<file path="src/rtl/fir_pkg.sv">
// Shared encodings for the FIR MAC sequencer: ALU opcodes, operand
// select codes and the sequencer state type.
package fir_pkg;

    localparam logic [1:0] OP_NORM = 2'b00;
    localparam logic [1:0] OP_MUL  = 2'b10;
    localparam logic [1:0] OP_ADD  = 2'b11;

    localparam logic [1:0] A_DMEM  = 2'd0;
    localparam logic [1:0] A_REGF  = 2'd1;
    localparam logic [1:0] A_SELF  = 2'd2;
    localparam logic [1:0] A_ACC   = 2'd3;

    localparam logic [1:0] B_CMEM  = 2'd0;
    localparam logic [1:0] B_SELF  = 2'd1;
    localparam logic [1:0] B_ACC   = 2'd2;
    localparam logic [1:0] B_ZERO  = 2'd3;

    typedef enum logic [2:0] {
        S_IDLE,
        S_MUL,
        S_MDRAIN,
        S_ACC,
        S_SPILL,
        S_FOLD,
        S_NORM
    } state_t;

endpackage

</file>
<file path="src/rtl/fir_mac_sequencer_if.sv">
// Request inputs and memory/ALU control outputs of the FIR MAC sequencer.
interface fir_mac_sequencer_if #(
    parameter int TAPS    = 64,
    parameter int ADD_LAT = 5,
    parameter int AW      = $clog2(TAPS + ADD_LAT),
    parameter int DW      = $clog2(TAPS)
);
    logic          sample_valid;
    logic          cload;
    logic [DW-1:0] caddr;
    logic          ovr_clr;
    logic          dmem_we;
    logic [DW-1:0] dmem_waddr;
    logic [DW-1:0] dmem_raddr;
    logic          cmem_we;
    logic [DW-1:0] cmem_waddr;
    logic [DW-1:0] cmem_raddr;
    logic          regf_we;
    logic [AW-1:0] regf_waddr;
    logic [AW-1:0] regf_raddr;
    logic          acc_we;
    logic          alu_issue;
    logic [1:0]    alu_opcode;
    logic [1:0]    alu_a_sel;
    logic [1:0]    alu_b_sel;
    logic          busy;
    logic          dout_valid;
    logic          overrun;
    logic          coef_err;

    modport master (
        input  sample_valid, cload, caddr, ovr_clr,
        output dmem_we, dmem_waddr, dmem_raddr, cmem_we, cmem_waddr, cmem_raddr,
               regf_we, regf_waddr, regf_raddr, acc_we, alu_issue, alu_opcode,
               alu_a_sel, alu_b_sel, busy, dout_valid, overrun, coef_err
    );

    modport slave (
        output sample_valid, cload, caddr, ovr_clr,
        input  dmem_we, dmem_waddr, dmem_raddr, cmem_we, cmem_waddr, cmem_raddr,
               regf_we, regf_waddr, regf_raddr, acc_we, alu_issue, alu_opcode,
               alu_a_sel, alu_b_sel, busy, dout_valid, overrun, coef_err
    );
endinterface

</file>
<file path="src/rtl/fir_tag_pipe.sv">
// Fixed-depth delay line carrying a valid bit and a REGF write address,
// used to tag multiplier results with their destination.
module fir_tag_pipe #(
    parameter int DEPTH = 4,
    parameter int W     = 7
) (
    input  logic         clk_fast,
    input  logic         rst_n,
    input  logic         in_valid,
    input  logic [W-1:0] in_addr,
    output logic         out_valid,
    output logic [W-1:0] out_addr
);
    logic [DEPTH-1:0]        v_q, v_d;
    logic [DEPTH-1:0][W-1:0] a_q, a_d;

    // Shift every stage one step toward the output.
    always_comb begin
        v_d    = v_q;
        a_d    = a_q;
        v_d[0] = in_valid;
        a_d[0] = in_addr;
        for (int unsigned i = 1; i < DEPTH; i++) begin
            v_d[i] = v_q[i-1];
            a_d[i] = a_q[i-1];
        end
    end

    // Pipeline registers, cleared by the asynchronous reset.
    always_ff @(posedge clk_fast or negedge rst_n) begin
        if (!rst_n) begin
            v_q <= '0;
            a_q <= '0;
        end else begin
            v_q <= v_d;
            a_q <= a_d;
        end
    end

    assign out_valid = v_q[DEPTH-1];
    assign out_addr  = a_q[DEPTH-1];
endmodule

</file>
<file path="src/rtl/fir_mac_sequencer.sv">
// Single-clock control sequencer for the time-multiplexed FP FIR filter:
// multiply pass, accumulate pass, spill, fold of the interleaved partial
// sums and a final normalise, one sequence per accepted sample.
module fir_mac_sequencer
    import fir_pkg::*;
#(
    parameter int TAPS    = 64,
    parameter int MUL_LAT = 4,
    parameter int ADD_LAT = 5,
    parameter int AW      = $clog2(TAPS + ADD_LAT)
) (
    input logic               clk_fast,
    input logic               rst_n,
    fir_mac_sequencer_if.master bus
);
    localparam int DW       = $clog2(TAPS);
    localparam int KW       = 16;
    localparam int FOLD_CYC = (ADD_LAT - 1) * ADD_LAT;

    state_t        state_q, state_d;
    logic [KW-1:0] k_q, k_d;
    logic [DW-1:0] wr_ptr_q, wr_ptr_d, newest_q, newest_d;
    logic          overrun_q, overrun_d, coef_err_q, coef_err_d;
    logic          issue_q, issue_d, spill_we_q, spill_we_d;
    logic          acc_we_q, acc_we_d, dout_valid_q, dout_valid_d;
    logic [1:0]    opcode_q, opcode_d, a_sel_q, a_sel_d, b_sel_q, b_sel_d;
    logic [DW-1:0] dmem_raddr_q, dmem_raddr_d, cmem_raddr_q, cmem_raddr_d;
    logic [AW-1:0] regf_raddr_q, regf_raddr_d, spill_waddr_q, spill_waddr_d;
    logic          idle, tag_valid;
    logic [AW-1:0] tag_addr;
    int            rd_diff, fold_step;

    assign idle = (state_q == S_IDLE);

    // Next state, counters and sticky flags; outputs are then decoded from
    // the next state so that registering them keeps them aligned with it.
    always_comb begin
        state_d    = state_q;
        k_d        = k_q + KW'(1);
        wr_ptr_d   = wr_ptr_q;
        newest_d   = newest_q;
        overrun_d  = (!idle && bus.sample_valid) || (overrun_q && !bus.ovr_clr);
        coef_err_d = (!idle && bus.cload) || (coef_err_q && !bus.ovr_clr);
        case (state_q)
            S_IDLE: begin
                k_d = '0;
                if (bus.sample_valid) begin
                    state_d  = S_MUL;
                    newest_d = wr_ptr_q;
                    wr_ptr_d = (wr_ptr_q == DW'(TAPS - 1)) ? '0 : wr_ptr_q + DW'(1);
                end
            end
            S_MUL:    if (k_q == KW'(TAPS - 1))    begin state_d = S_MDRAIN; k_d = '0; end
            S_MDRAIN: if (k_q == KW'(MUL_LAT - 1)) begin state_d = S_ACC;    k_d = '0; end
            S_ACC:    if (k_q == KW'(TAPS - 1))    begin state_d = S_SPILL;  k_d = '0; end
            S_SPILL:  if (k_q == KW'(ADD_LAT - 1)) begin
                state_d = (ADD_LAT > 1) ? S_FOLD : S_NORM;
                k_d     = '0;
            end
            S_FOLD:   if (k_q == KW'(FOLD_CYC - 1)) begin state_d = S_NORM; k_d = '0; end
            S_NORM:   if (k_q == KW'(ADD_LAT))      begin state_d = S_IDLE; k_d = '0; end
            default:  begin state_d = S_IDLE; k_d = '0; end
        endcase

        issue_d       = 1'b0;
        opcode_d      = '0;
        a_sel_d       = '0;
        b_sel_d       = '0;
        dmem_raddr_d  = '0;
        cmem_raddr_d  = '0;
        regf_raddr_d  = '0;
        spill_we_d    = 1'b0;
        spill_waddr_d = '0;
        acc_we_d      = 1'b0;
        dout_valid_d  = 1'b0;
        rd_diff       = int'(newest_d) - int'(k_d);
        if (rd_diff < 0) rd_diff = rd_diff + TAPS;
        fold_step     = int'(k_d) / ADD_LAT + 1;
        case (state_d)
            S_MUL: begin
                issue_d      = 1'b1;
                opcode_d     = OP_MUL;
                a_sel_d      = A_DMEM;
                b_sel_d      = B_CMEM;
                dmem_raddr_d = DW'(rd_diff);
                cmem_raddr_d = DW'(k_d);
            end
            S_ACC: begin
                issue_d      = 1'b1;
                opcode_d     = OP_ADD;
                a_sel_d      = A_REGF;
                b_sel_d      = (k_d < KW'(ADD_LAT)) ? B_ZERO : B_SELF;
                regf_raddr_d = AW'(k_d);
            end
            S_SPILL: begin
                spill_we_d    = 1'b1;
                spill_waddr_d = AW'(TAPS + int'(k_d));
                acc_we_d      = (k_d == '0);
            end
            S_FOLD: begin
                // One fold step every ADD_LAT cycles so each step consumes
                // the previous step's result straight off the ALU output.
                if (int'(k_d) % ADD_LAT == 0) begin
                    issue_d      = 1'b1;
                    opcode_d     = OP_ADD;
                    a_sel_d      = A_REGF;
                    b_sel_d      = (fold_step == 1) ? B_ACC : B_SELF;
                    regf_raddr_d = AW'(TAPS + fold_step);
                end
            end
            S_NORM: begin
                if (k_d == '0) begin
                    issue_d  = 1'b1;
                    opcode_d = OP_NORM;
                    a_sel_d  = A_SELF;
                    b_sel_d  = B_ZERO;
                end
                if (k_d == KW'(ADD_LAT)) begin
                    dout_valid_d = 1'b1;
                    acc_we_d     = 1'b1;
                end
            end
            default: ;
        endcase
    end

    // Sequencer state and registered control outputs.
    always_ff @(posedge clk_fast or negedge rst_n) begin
        if (!rst_n) begin
            state_q       <= S_IDLE;
            k_q           <= '0;
            wr_ptr_q      <= '0;
            newest_q      <= '0;
            overrun_q     <= 1'b0;
            coef_err_q    <= 1'b0;
            issue_q       <= 1'b0;
            opcode_q      <= '0;
            a_sel_q       <= '0;
            b_sel_q       <= '0;
            dmem_raddr_q  <= '0;
            cmem_raddr_q  <= '0;
            regf_raddr_q  <= '0;
            spill_we_q    <= 1'b0;
            spill_waddr_q <= '0;
            acc_we_q      <= 1'b0;
            dout_valid_q  <= 1'b0;
        end else begin
            state_q       <= state_d;
            k_q           <= k_d;
            wr_ptr_q      <= wr_ptr_d;
            newest_q      <= newest_d;
            overrun_q     <= overrun_d;
            coef_err_q    <= coef_err_d;
            issue_q       <= issue_d;
            opcode_q      <= opcode_d;
            a_sel_q       <= a_sel_d;
            b_sel_q       <= b_sel_d;
            dmem_raddr_q  <= dmem_raddr_d;
            cmem_raddr_q  <= cmem_raddr_d;
            regf_raddr_q  <= regf_raddr_d;
            spill_we_q    <= spill_we_d;
            spill_waddr_q <= spill_waddr_d;
            acc_we_q      <= acc_we_d;
            dout_valid_q  <= dout_valid_d;
        end
    end

    fir_tag_pipe #(
        .DEPTH(MUL_LAT),
        .W    (AW)
    ) u_tag_pipe (
        .clk_fast (clk_fast),
        .rst_n    (rst_n),
        .in_valid (issue_q && (opcode_q == OP_MUL)),
        .in_addr  (AW'(cmem_raddr_q)),
        .out_valid(tag_valid),
        .out_addr (tag_addr)
    );

    // Memory write strobes answer a request in the cycle it is presented.
    always_comb begin
        bus.dmem_we    = idle && bus.sample_valid;
        bus.dmem_waddr = bus.dmem_we ? wr_ptr_q : '0;
        bus.cmem_we    = idle && bus.cload;
        bus.cmem_waddr = bus.cmem_we ? bus.caddr : '0;
    end

    assign bus.dmem_raddr = dmem_raddr_q;
    assign bus.cmem_raddr = cmem_raddr_q;
    assign bus.regf_we    = tag_valid || spill_we_q;
    assign bus.regf_waddr = tag_valid ? tag_addr : spill_waddr_q;
    assign bus.regf_raddr = regf_raddr_q;
    assign bus.acc_we     = acc_we_q;
    assign bus.alu_issue  = issue_q;
    assign bus.alu_opcode = opcode_q;
    assign bus.alu_a_sel  = a_sel_q;
    assign bus.alu_b_sel  = b_sel_q;
    assign bus.busy       = !idle;
    assign bus.dout_valid = dout_valid_q;
    assign bus.overrun    = overrun_q;
    assign bus.coef_err   = coef_err_q;
endmodule

</file>
<file path="src/flat_wrapper.sv">
// flat-port wrapper written by rule: the top's interface ports become plain ports
module fir_mac_sequencer_flat import fir_pkg::*;
#(
    parameter int TAPS    = 64,
    parameter int MUL_LAT = 4,
    parameter int ADD_LAT = 5,
    parameter int AW      = $clog2(TAPS + ADD_LAT)
)
  (clk_fast, rst_n, bus_sample_valid, bus_cload, bus_caddr, bus_ovr_clr, bus_dmem_we, bus_dmem_waddr, bus_dmem_raddr, bus_cmem_we, bus_cmem_waddr, bus_cmem_raddr, bus_regf_we, bus_regf_waddr, bus_regf_raddr, bus_acc_we, bus_alu_issue, bus_alu_opcode, bus_alu_a_sel, bus_alu_b_sel, bus_busy, bus_dout_valid, bus_overrun, bus_coef_err);
  fir_mac_sequencer_if #(.TAPS(TAPS), .ADD_LAT(ADD_LAT), .AW(AW)) bus_i ();
  input logic clk_fast;
  input logic rst_n;
  input wire logic [$bits(bus_i.sample_valid)-1:0] bus_sample_valid;
  input wire logic [$bits(bus_i.cload)-1:0] bus_cload;
  input wire logic [$bits(bus_i.caddr)-1:0] bus_caddr;
  input wire logic [$bits(bus_i.ovr_clr)-1:0] bus_ovr_clr;
  output wire logic [$bits(bus_i.dmem_we)-1:0] bus_dmem_we;
  output wire logic [$bits(bus_i.dmem_waddr)-1:0] bus_dmem_waddr;
  output wire logic [$bits(bus_i.dmem_raddr)-1:0] bus_dmem_raddr;
  output wire logic [$bits(bus_i.cmem_we)-1:0] bus_cmem_we;
  output wire logic [$bits(bus_i.cmem_waddr)-1:0] bus_cmem_waddr;
  output wire logic [$bits(bus_i.cmem_raddr)-1:0] bus_cmem_raddr;
  output wire logic [$bits(bus_i.regf_we)-1:0] bus_regf_we;
  output wire logic [$bits(bus_i.regf_waddr)-1:0] bus_regf_waddr;
  output wire logic [$bits(bus_i.regf_raddr)-1:0] bus_regf_raddr;
  output wire logic [$bits(bus_i.acc_we)-1:0] bus_acc_we;
  output wire logic [$bits(bus_i.alu_issue)-1:0] bus_alu_issue;
  output wire logic [$bits(bus_i.alu_opcode)-1:0] bus_alu_opcode;
  output wire logic [$bits(bus_i.alu_a_sel)-1:0] bus_alu_a_sel;
  output wire logic [$bits(bus_i.alu_b_sel)-1:0] bus_alu_b_sel;
  output wire logic [$bits(bus_i.busy)-1:0] bus_busy;
  output wire logic [$bits(bus_i.dout_valid)-1:0] bus_dout_valid;
  output wire logic [$bits(bus_i.overrun)-1:0] bus_overrun;
  output wire logic [$bits(bus_i.coef_err)-1:0] bus_coef_err;
  assign bus_i.sample_valid = bus_sample_valid;
  assign bus_i.cload = bus_cload;
  assign bus_i.caddr = bus_caddr;
  assign bus_i.ovr_clr = bus_ovr_clr;
  assign bus_dmem_we = bus_i.dmem_we;
  assign bus_dmem_waddr = bus_i.dmem_waddr;
  assign bus_dmem_raddr = bus_i.dmem_raddr;
  assign bus_cmem_we = bus_i.cmem_we;
  assign bus_cmem_waddr = bus_i.cmem_waddr;
  assign bus_cmem_raddr = bus_i.cmem_raddr;
  assign bus_regf_we = bus_i.regf_we;
  assign bus_regf_waddr = bus_i.regf_waddr;
  assign bus_regf_raddr = bus_i.regf_raddr;
  assign bus_acc_we = bus_i.acc_we;
  assign bus_alu_issue = bus_i.alu_issue;
  assign bus_alu_opcode = bus_i.alu_opcode;
  assign bus_alu_a_sel = bus_i.alu_a_sel;
  assign bus_alu_b_sel = bus_i.alu_b_sel;
  assign bus_busy = bus_i.busy;
  assign bus_dout_valid = bus_i.dout_valid;
  assign bus_overrun = bus_i.overrun;
  assign bus_coef_err = bus_i.coef_err;
  fir_mac_sequencer #(.TAPS(TAPS), .MUL_LAT(MUL_LAT), .ADD_LAT(ADD_LAT), .AW(AW)) u_core (.clk_fast(clk_fast), .rst_n(rst_n), .bus(bus_i));
endmodule
</file>
<file path="config.mk">
export PLATFORM = asap7
export DESIGN_NAME = fir_mac_sequencer_flat
export DESIGN_NICKNAME = d
export VERILOG_FILES = /design/src/rtl/fir_pkg.sv /design/src/rtl/fir_mac_sequencer_if.sv /design/src/rtl/fir_tag_pipe.sv /design/src/rtl/fir_mac_sequencer.sv /design/src/flat_wrapper.sv
export SDC_FILE = /design/constraint.sdc
export NUM_CORES = 1
export LEC_CHECK = 0
export ABC_AREA = 1
export BUFFER_PORTS_ARGS = -buffer_cell BUFx2_ASAP7_75t_R
export CAP_MARGIN = 20
export CELL_PAD_IN_SITES_DETAIL_PLACEMENT = 0
export CELL_PAD_IN_SITES_GLOBAL_PLACEMENT = 1
export CORE_UTILIZATION = 49
export CORNER = TC
export DETAILED_ROUTE_END_ITERATION = 10
export PLACE_DENSITY = 0.94
export SLEW_MARGIN = 20
export SYNTH_ARGS = -nofsm -noshare
export SYNTH_HDL_FRONTEND = slang
export SYNTH_HIERARCHICAL = 1
export SYNTH_MINIMUM_KEEP_SIZE = 0
export SYNTH_SLANG_ARGS = --single-unit
</file>
<file path="constraint.sdc">
# times in ps, capacitances in fF
create_clock -name clk_fast -period 1309 [get_ports clk_fast]
set_input_delay 261.8 -clock clk_fast [delete_from_list [all_inputs] [get_ports clk_fast]]
set_output_delay 261.8 -clock clk_fast [all_outputs]
set_load 5 [all_outputs]
</file>
==> reports/results.ini, run 1 <==
[status]
outcome = completed

[global_route]
grt_max_degree = 67
grt_pass1_vias = 5765
grt_overflow = 0
grt_pass1_wl_mm = 2.619
grt_usage = 0.07499

[logic_synthesis]
ys_types = 37
synthTopCellsByCount = 114 x INVx1, 100 x DFFASRHQNx1, 86 x NOR2x1
syn-mean-instance-area_um2 = 0.1314
syn_area_um2 = 97.77
netlist_instances = 744
synth_ff_type = DFFASRHQNx1
synth-seq-cells = 100
synth-async-reset-ratio = 1.000
yosysWarningCount = 34
synth_most_common_cell = INVx1
ys_top_cells_by_area = DFFASRHQNx1 39%, NOR2x1 7.7%, NAND2x1 6.3%, AOI21x1 6.2%, OAI21x1 5.8%
yosys.area.top_type_share = 0.3877
synth_largest_area_cell = DFFASRHQNx1
ys_seq_area_frac = 0.3877

[drt]
routed_wl_mm = 1.546
wl_m4_um = 106
avgViaCountPerCell = 6.191
wl_m2_um = 573
drt-initial-drc-count = 154
detail_route.wl_per_cell_um = 1.526
vias = 6271
dr.pass1.iters = 3
postRouteAntennaNets = 0
drc = 0
m3_length_um = 821

[clocking]
tritoncts = done
h-tree-depth = 3
clk_latency_ps = 69
clkTransAtPathRegs_ps = 32
clock_sinks = 100
cts_hold_buf = 0
clockBufferDepth = 2
cts_root_buffer = BUFx4
cts_buffers = 9

[critical_path]
worstSetupStartpointType = flop
r2r_cells = 44
cpMostUsedCell = AOI21x1
reg2reg_slack_ps = 65
worstPathMaxFanout = 7
worstPathRequired_ps = 1356
cp_slowest_stage_delay_ps = 76
end_kind = flop
crit-reg2reg-capture = u_core/bus.regf_raddr[5]
critPathKind = flop to flop
arrival_ps = 1291
crit_path_top_delay_cell = DFFASRHQNx1
reg2reg_from = u_core/k_q[1]

[floorplan]
dieArea_um2 = 260.0
io_pins = 64
num_rows = 52
core_um2 = 197.9
die_h_um = 16.13
start_util = 0.4941
die_w_um = 16.13

[timing]
finalSetupTns_ps = 0
min_period_ps = 1244
fmax_ghz = 0.8039
worstMarginPinSlew_ps = 203.7
rsz0062_at_grt = no
final_hold_viol_count = 0
finalSetupViolCount = 0
maxSlewHeadroom = 0.3635
fin_worst_skew_ps = 5.656
period_share = 0.9503
maxSlewViolCount = 0

[min_path]
worstHoldStart = u_core/u_tag_pipe/a_d[19]
worstHoldPathType = flop to flop
hold_depth = 1
min_to = u_core/u_tag_pipe/a_d[26]

[placement]
gp_congestion = 0.5665
port_buffers = 63
placedCellCount = 991
dpl-instance-area_um2 = 108.3
dp_hpwl_mm = 1.255

[power_and_ir_drop]
powerDensity_nw_per_um2 = 3087
p_leak_nw = 86.50
p_clk_frac = 0.156
comb_power_share = 0.499
swShare = 0.4574
pwr-share-seq = 0.344
internal_power_mw = 0.1865
ir_drop_v = 0.001159
p_sw_mw = 0.1574

[finish]
num_antenna_cells = 0
stdcell_area_um2 = 111.4
fillers = 1058
layout.nets = 919
finalNonFillerCells = 1013
area_delta_synth_final_pct = 13.97
layout-drive-gt1-share = 0.2365

[flow_run]
cap_violations = 0

==> critical path, delay by kind of cell, from the launching register on <==
kind / cells / cell delay [ps]
XOR/XNOR: 3 / 127
flip-flops: 1 / 76
AND/OR/NAND/NOR: 18 / 435
AO/OA/AOI/OAI: 22 / 553
buffers and inverters: 1 / 16
==> state kept, by name, indices dropped and copies added (netlist names) <==
| register | cells |
|---|---|
| u_core/u_tag_pipe/a_d | 21 |
| u_core/k_q | 16 |
| u_core/bus.regf_raddr | 7 |
| u_core/spill_waddr_q | 7 |
| u_core/u_tag_pipe/out_addr | 7 |
| u_core/bus.cmem_raddr | 6 |
| u_core/bus.dmem_raddr | 6 |
| u_core/newest_q | 6 |
| u_core/wr_ptr_q | 6 |
| u_core/u_tag_pipe/v_q | 4 |
| u_core/state_q | 3 |
| u_core/bus.alu_a_sel | 2 |
| u_core/bus.alu_b_sel | 2 |
| u_core/bus.acc_we | 1 |
| u_core/bus.alu_issue | 1 |
| u_core/bus.alu_opcode | 1 |
| u_core/bus.coef_err | 1 |
| u_core/bus.dout_valid | 1 |
| u_core/bus.overrun | 1 |
| u_core/spill_we_q | 1 |
==> power by group through the flow <==
stage	sequential, mW	clock (mW)	combinational, mW
after CTS	0.119	0.0546	0.171
after detailed placement	0.121	0	0.170
after global routing	0.120	0.0574	0.181
after floorplan	0.119	0	0.149
final	0.118	0.0538	0.172
after global placement	0.121	0	0.169
==> per-layer routing <==
metal	GRT usage	up-vias	share of wire
M7	0	-	0
M6	0	0	0
M5	0.02165	0	0.028
M4	0.01350	51	0.069
M3	0.1605	244	0.53
M2	0.1685	3445	0.37
M1	-	2531	-
==> stage by stage <==
stage / worst slack (ps) / util / total power [mW] / hold WS [ps]
after floorplan: 145.9 / - / 0.2687 / 51.39
after global placement: 59.03 / 0.5475 / 0.2900 / 48.74
after detailed placement: 45.42 / 0.5475 / 0.2914 / 49.08
after CTS: 40.89 / 0.5599 / 0.3438 / 45.30
after global routing: 1.710 / 0.5631 / 0.3581 / 46.58
final: 65.08 / 0.5631 / 0.3440 / 45.50
==> final cells by class <==
type,count,area (um^2),share of cell area
flip-flops and latches,100,37.91,0.3402
clock inverters,6,1.327,0.01191
repair buffers,70,5.278,0.04736
well taps,104,3.033,0.02721
inverters,158,8.019,0.07196
multi-input cells,464,50.33,0.4517
tie cells,101,4.418,0.03964
clock buffers,10,1.123,0.01007
==> placed cells by master, fill, tap and decap left out, types with 5 or more instances in the layout <==
cell type    instances
AND2x2              24
BUFx4                9
XOR2x2              24
AOI211x1             5
AND3x1              37
OA21x2               9
NAND2x1             70
NOR3x1               8
OAI21x1             49
TIEHIx1            100
AO21x1              25
OR3x1                8
NOR2x1              85
INVx1              114
BUFx3                7
AOI21x1             52
NAND3x1             11
INVx3               32
BUFx2               62
DFFASRHQNx1        100
NOR2x2              12
NAND2x2             10
INVx2               12
AND4x1               6
==> cells by family (layout without fill, tap and decap cells) <==
kind of cell	after synthesis	count (layout)	synth area share
simple gates	278	278	0.2780
buf+inv	177	244	0.09678
compound gates	153	153	0.1800
flops	100	100	0.3877
xor+xnor	29	29	0.04787
fa+ha+maj	4	4	0.008351
other cells	3	101	0.001342
==> worst max-delay path by stage <==
stage	cells after the start	end	slack, ps	start
finish	44	u_core/bus.regf_raddr[5]	65	u_core/k_q[1]
global route	44	u_core/bus.regf_raddr[5]	2	u_core/k_q[1]
CTS	45	u_core/bus.regf_raddr[5]	41	u_core/state_q[2]
detailed placement	46	u_core/bus.regf_raddr[6]	45	u_core/state_q[2]
global placement	46	u_core/bus.regf_raddr[6]	59	u_core/state_q[2]
floorplan	47	u_core/bus.regf_raddr[6]	146	u_core/k_q[7]
==> what timing repair did <==
item                       4_1_cts  5_1_grt
setup buffers                    0        6
setup endpoints to repair        0        7
resized for setup                0        1
(Power assumes the default switching activity.)
==> inputs of run 2 (changes only) <==
Settings changed: CORE_UTILIZATION 49 to 44, CTS_CLUSTER_SIZE set to 20, PLACE_DENSITY 0.94 to 0.9, SETUP_SLACK_MARGIN set to 50.0.
Clock period 1309 ps to 1045 ps, I/O delays scaled along.
==> reports/results.ini, run 2 (synthesized netlist as in run 1, its figures left out) <==
[status]
outcome = finished with violations
violations = setup timing

[global_route]
grt_pass1_vias = 6426  ; +11%
grt_max_degree = 66  ; -1.5%
grt_overflow = 0  ; unchanged
grt_usage = 0.07596  ; +0.0009695
grt_pass1_wl_mm = 2.894  ; +11%

[timing]
final_hold_viol_count = 0  ; unchanged
setup_ws_ps = -82.03  ; -147.1 ps
min_period_ps = 1127  ; -116.9 ps
worstMarginPinSlew_ps = 195.7  ; -8.029 ps
maxSlewHeadroom = 0.3885  ; +0.02509
rsz0062_at_grt = yes
fin_worst_skew_ps = 5.854  ; +0.1988 ps
finalSetupViolCount = 12  ; +12
period_share = 1.078  ; +0.1282
fmax_ghz = 0.8873  ; +10%
maxSlewViolCount = 0  ; unchanged

[power_and_ir_drop]
powerDensity_nw_per_um2 = 3674  ; +19%
ir_drop_v = 0.001846  ; +59%
p_leak_nw = 116.7  ; +35%
power_mw = 0.4600  ; +34%

[clocking]
cts_root_buffer = BUFx4
h-tree-depth = 3  ; unchanged
tritoncts = done
clock_sinks = 100  ; unchanged
clockBufferDepth = 2  ; unchanged
cts_buffers = 9  ; unchanged
clkTransAtPathRegs_ps = 30  ; about the same
clk_latency_ps = 69  ; about the same

[finish]
largest_reg_flops = 21  ; unchanged
num_antenna_cells = 0  ; unchanged
layout_commonest_cell = BUFx3
layout-drive-gt1-share = 0.3542  ; +0.1177
final_util = 0.5782  ; +0.01510
regArea_um2 = 37.91  ; unchanged
layout.nets = 1063  ; +16%
multi_input_area_um2 = 51.02  ; +1.4%
area_delta_synth_final_pct = 28.05
fillers = 1115  ; +5.4%
mostFrequentLayoutCells = 142 x BUFx3, 107 x INVx1, 100 x DFFASRHQNx1, 100 x TIEHIx1, 80 x NOR2x1
stdcell_area_um2 = 125.2  ; +12%

[placement]
port_buffers = 63  ; unchanged
dpl-instance-area_um2 = 119.4  ; +10%
gp_congestion = 0.5737  ; +1.3%
dp_hpwl_mm = 1.384  ; +10%

[critical_path]
cp_slowest_stage_delay_ps = 73  ; -4 ps
worstPathMaxFanout = 5  ; -2
worstPathRequired_ps = 1092  ; -264 ps
end_kind = flop
critPathKind = flop to flop
reg2reg_slack_ps = -82  ; -147 ps
crit_path_top_delay_cell = DFFASRHQNx1
worstSetupStartpointType = flop
arrival_ps = 1174  ; -117 ps
cpMostUsedCell = OAI21x1

[floorplan]
dieArea_um2 = 285.8  ; +9.9%
die_w_um = 16.91  ; +4.8%
core_um2 = 216.5  ; +9.4%
die_h_um = 16.91  ; +4.8%
io_pins = 64  ; unchanged
start_util = 0.4516  ; -0.04252
num_rows = 54  ; +3.8%

[drt]
detail_route.wl_per_cell_um = 1.471  ; -3.6%
routed_wl_mm = 1.708  ; +10%
drt-initial-drc-count = 96  ; -38%
postRouteAntennaNets = 0  ; unchanged
vias = 6836  ; +9.0%
dr.pass1.iters = 3  ; unchanged
wl_m2_um = 614  ; +7.2%
avgViaCountPerCell = 5.888  ; -4.9%
drc = 0  ; unchanged
m3_length_um = 933  ; +14%
wl_m4_um = 123  ; +16%

[flow_run]
cap_violations = 0  ; unchanged

[min_path]
worstHoldPathType = flop to flop

[run 2: cell types whose count changed in the layout (fill, tap and decap cells not counted), sizes merged]
cell	before	now
BUF	80	224
CKINVDC	3	2
NOR2	97	98
[run 2: worst paths after layout]
path | endpoint | from | cells past startpoint
min in group asynchronous | u_core/u_tag_pipe/a_d[27] | rst_n | 1
worst min register to register | u_core/u_tag_pipe/a_d[9] | u_core/bus.cmem_raddr[2] | 1
worst min-delay path | u_core/u_tag_pipe/a_d[9] | u_core/bus.cmem_raddr[2] | 1
worst max register to register | u_core/bus.regf_raddr[5] | u_core/k_q[1] | 46
max in group asynchronous | u_core/bus.regf_raddr[4] | rst_n | 2
worst max-delay path | u_core/bus.regf_raddr[5] | u_core/k_q[1] | 46
[run 2: repair_timing]
action,CTS,global route
setup buffers,19,12
pin swaps,30,20
setup endpoints to repair,12,12
cloned,1,0
gates resized for setup,6,6
hold buffers,0,0
[run 2: power by group]
group | total, mW | switching (mW) | internal, mW | leakage [nW]
combinational | 0.245 | 0.144 | 0.101 | 98.2
sequential | 0.147 | 0.0178 | 0.130 | 16.1
clock | 0.0678 | 0.0414 | 0.0265 | 2.40
[run 2: final cells by class]
class	instances	share of cell area
Multi-Input combinational cell	465	0.4075
Clock buffer	11	0.01036
Timing Repair Buffer	213	0.1458
Inverter	158	0.06498
Clock inverter	5	0.008152
Tap cell	108	0.02515
Sequential cell	100	0.3028
Tie cell	101	0.03529
[run 2: per-stage QoR]
stage | setup WS (ps) | std cells | hold WS, ps | setup TNS (ps)
finish | -82.03 | 1161 | 45.13 | -895.2
detailed placement | -112.4 | 1113 | 49.27 | -1220
global placement | -92.28 | 1113 | 49.19 | -994.9
floorplan | -112.1 | 842 | 51.39 | -1190
CTS | -86.35 | 1149 | 45.09 | -978.6
global route | -133.6 | 1161 | 46.00 | -1533
[run 2: worst max-delay path, delay by kind of cell (launching register included)]
kind                      cells  cell delay (ps)
AOI/OAI and AO/OA            19              379
and+or+nand+nor              16              322
xor gates and xnor gates      5              194
buffers and inverters         6              127
DFF                           1               73
[run 2: metal layers]
layer | global-route usage | up-vias | share of wire
M4 | 0.01794 | 47 | 0.072
M1 | - | 2818 | -
M5 | 0.01686 | 0 | 0.021
M2 | 0.1682 | 3739 | 0.36
M6 | 0 | 0 | 0
M7 | 0 | - | 0
M3 | 0.1648 | 232 | 0.55
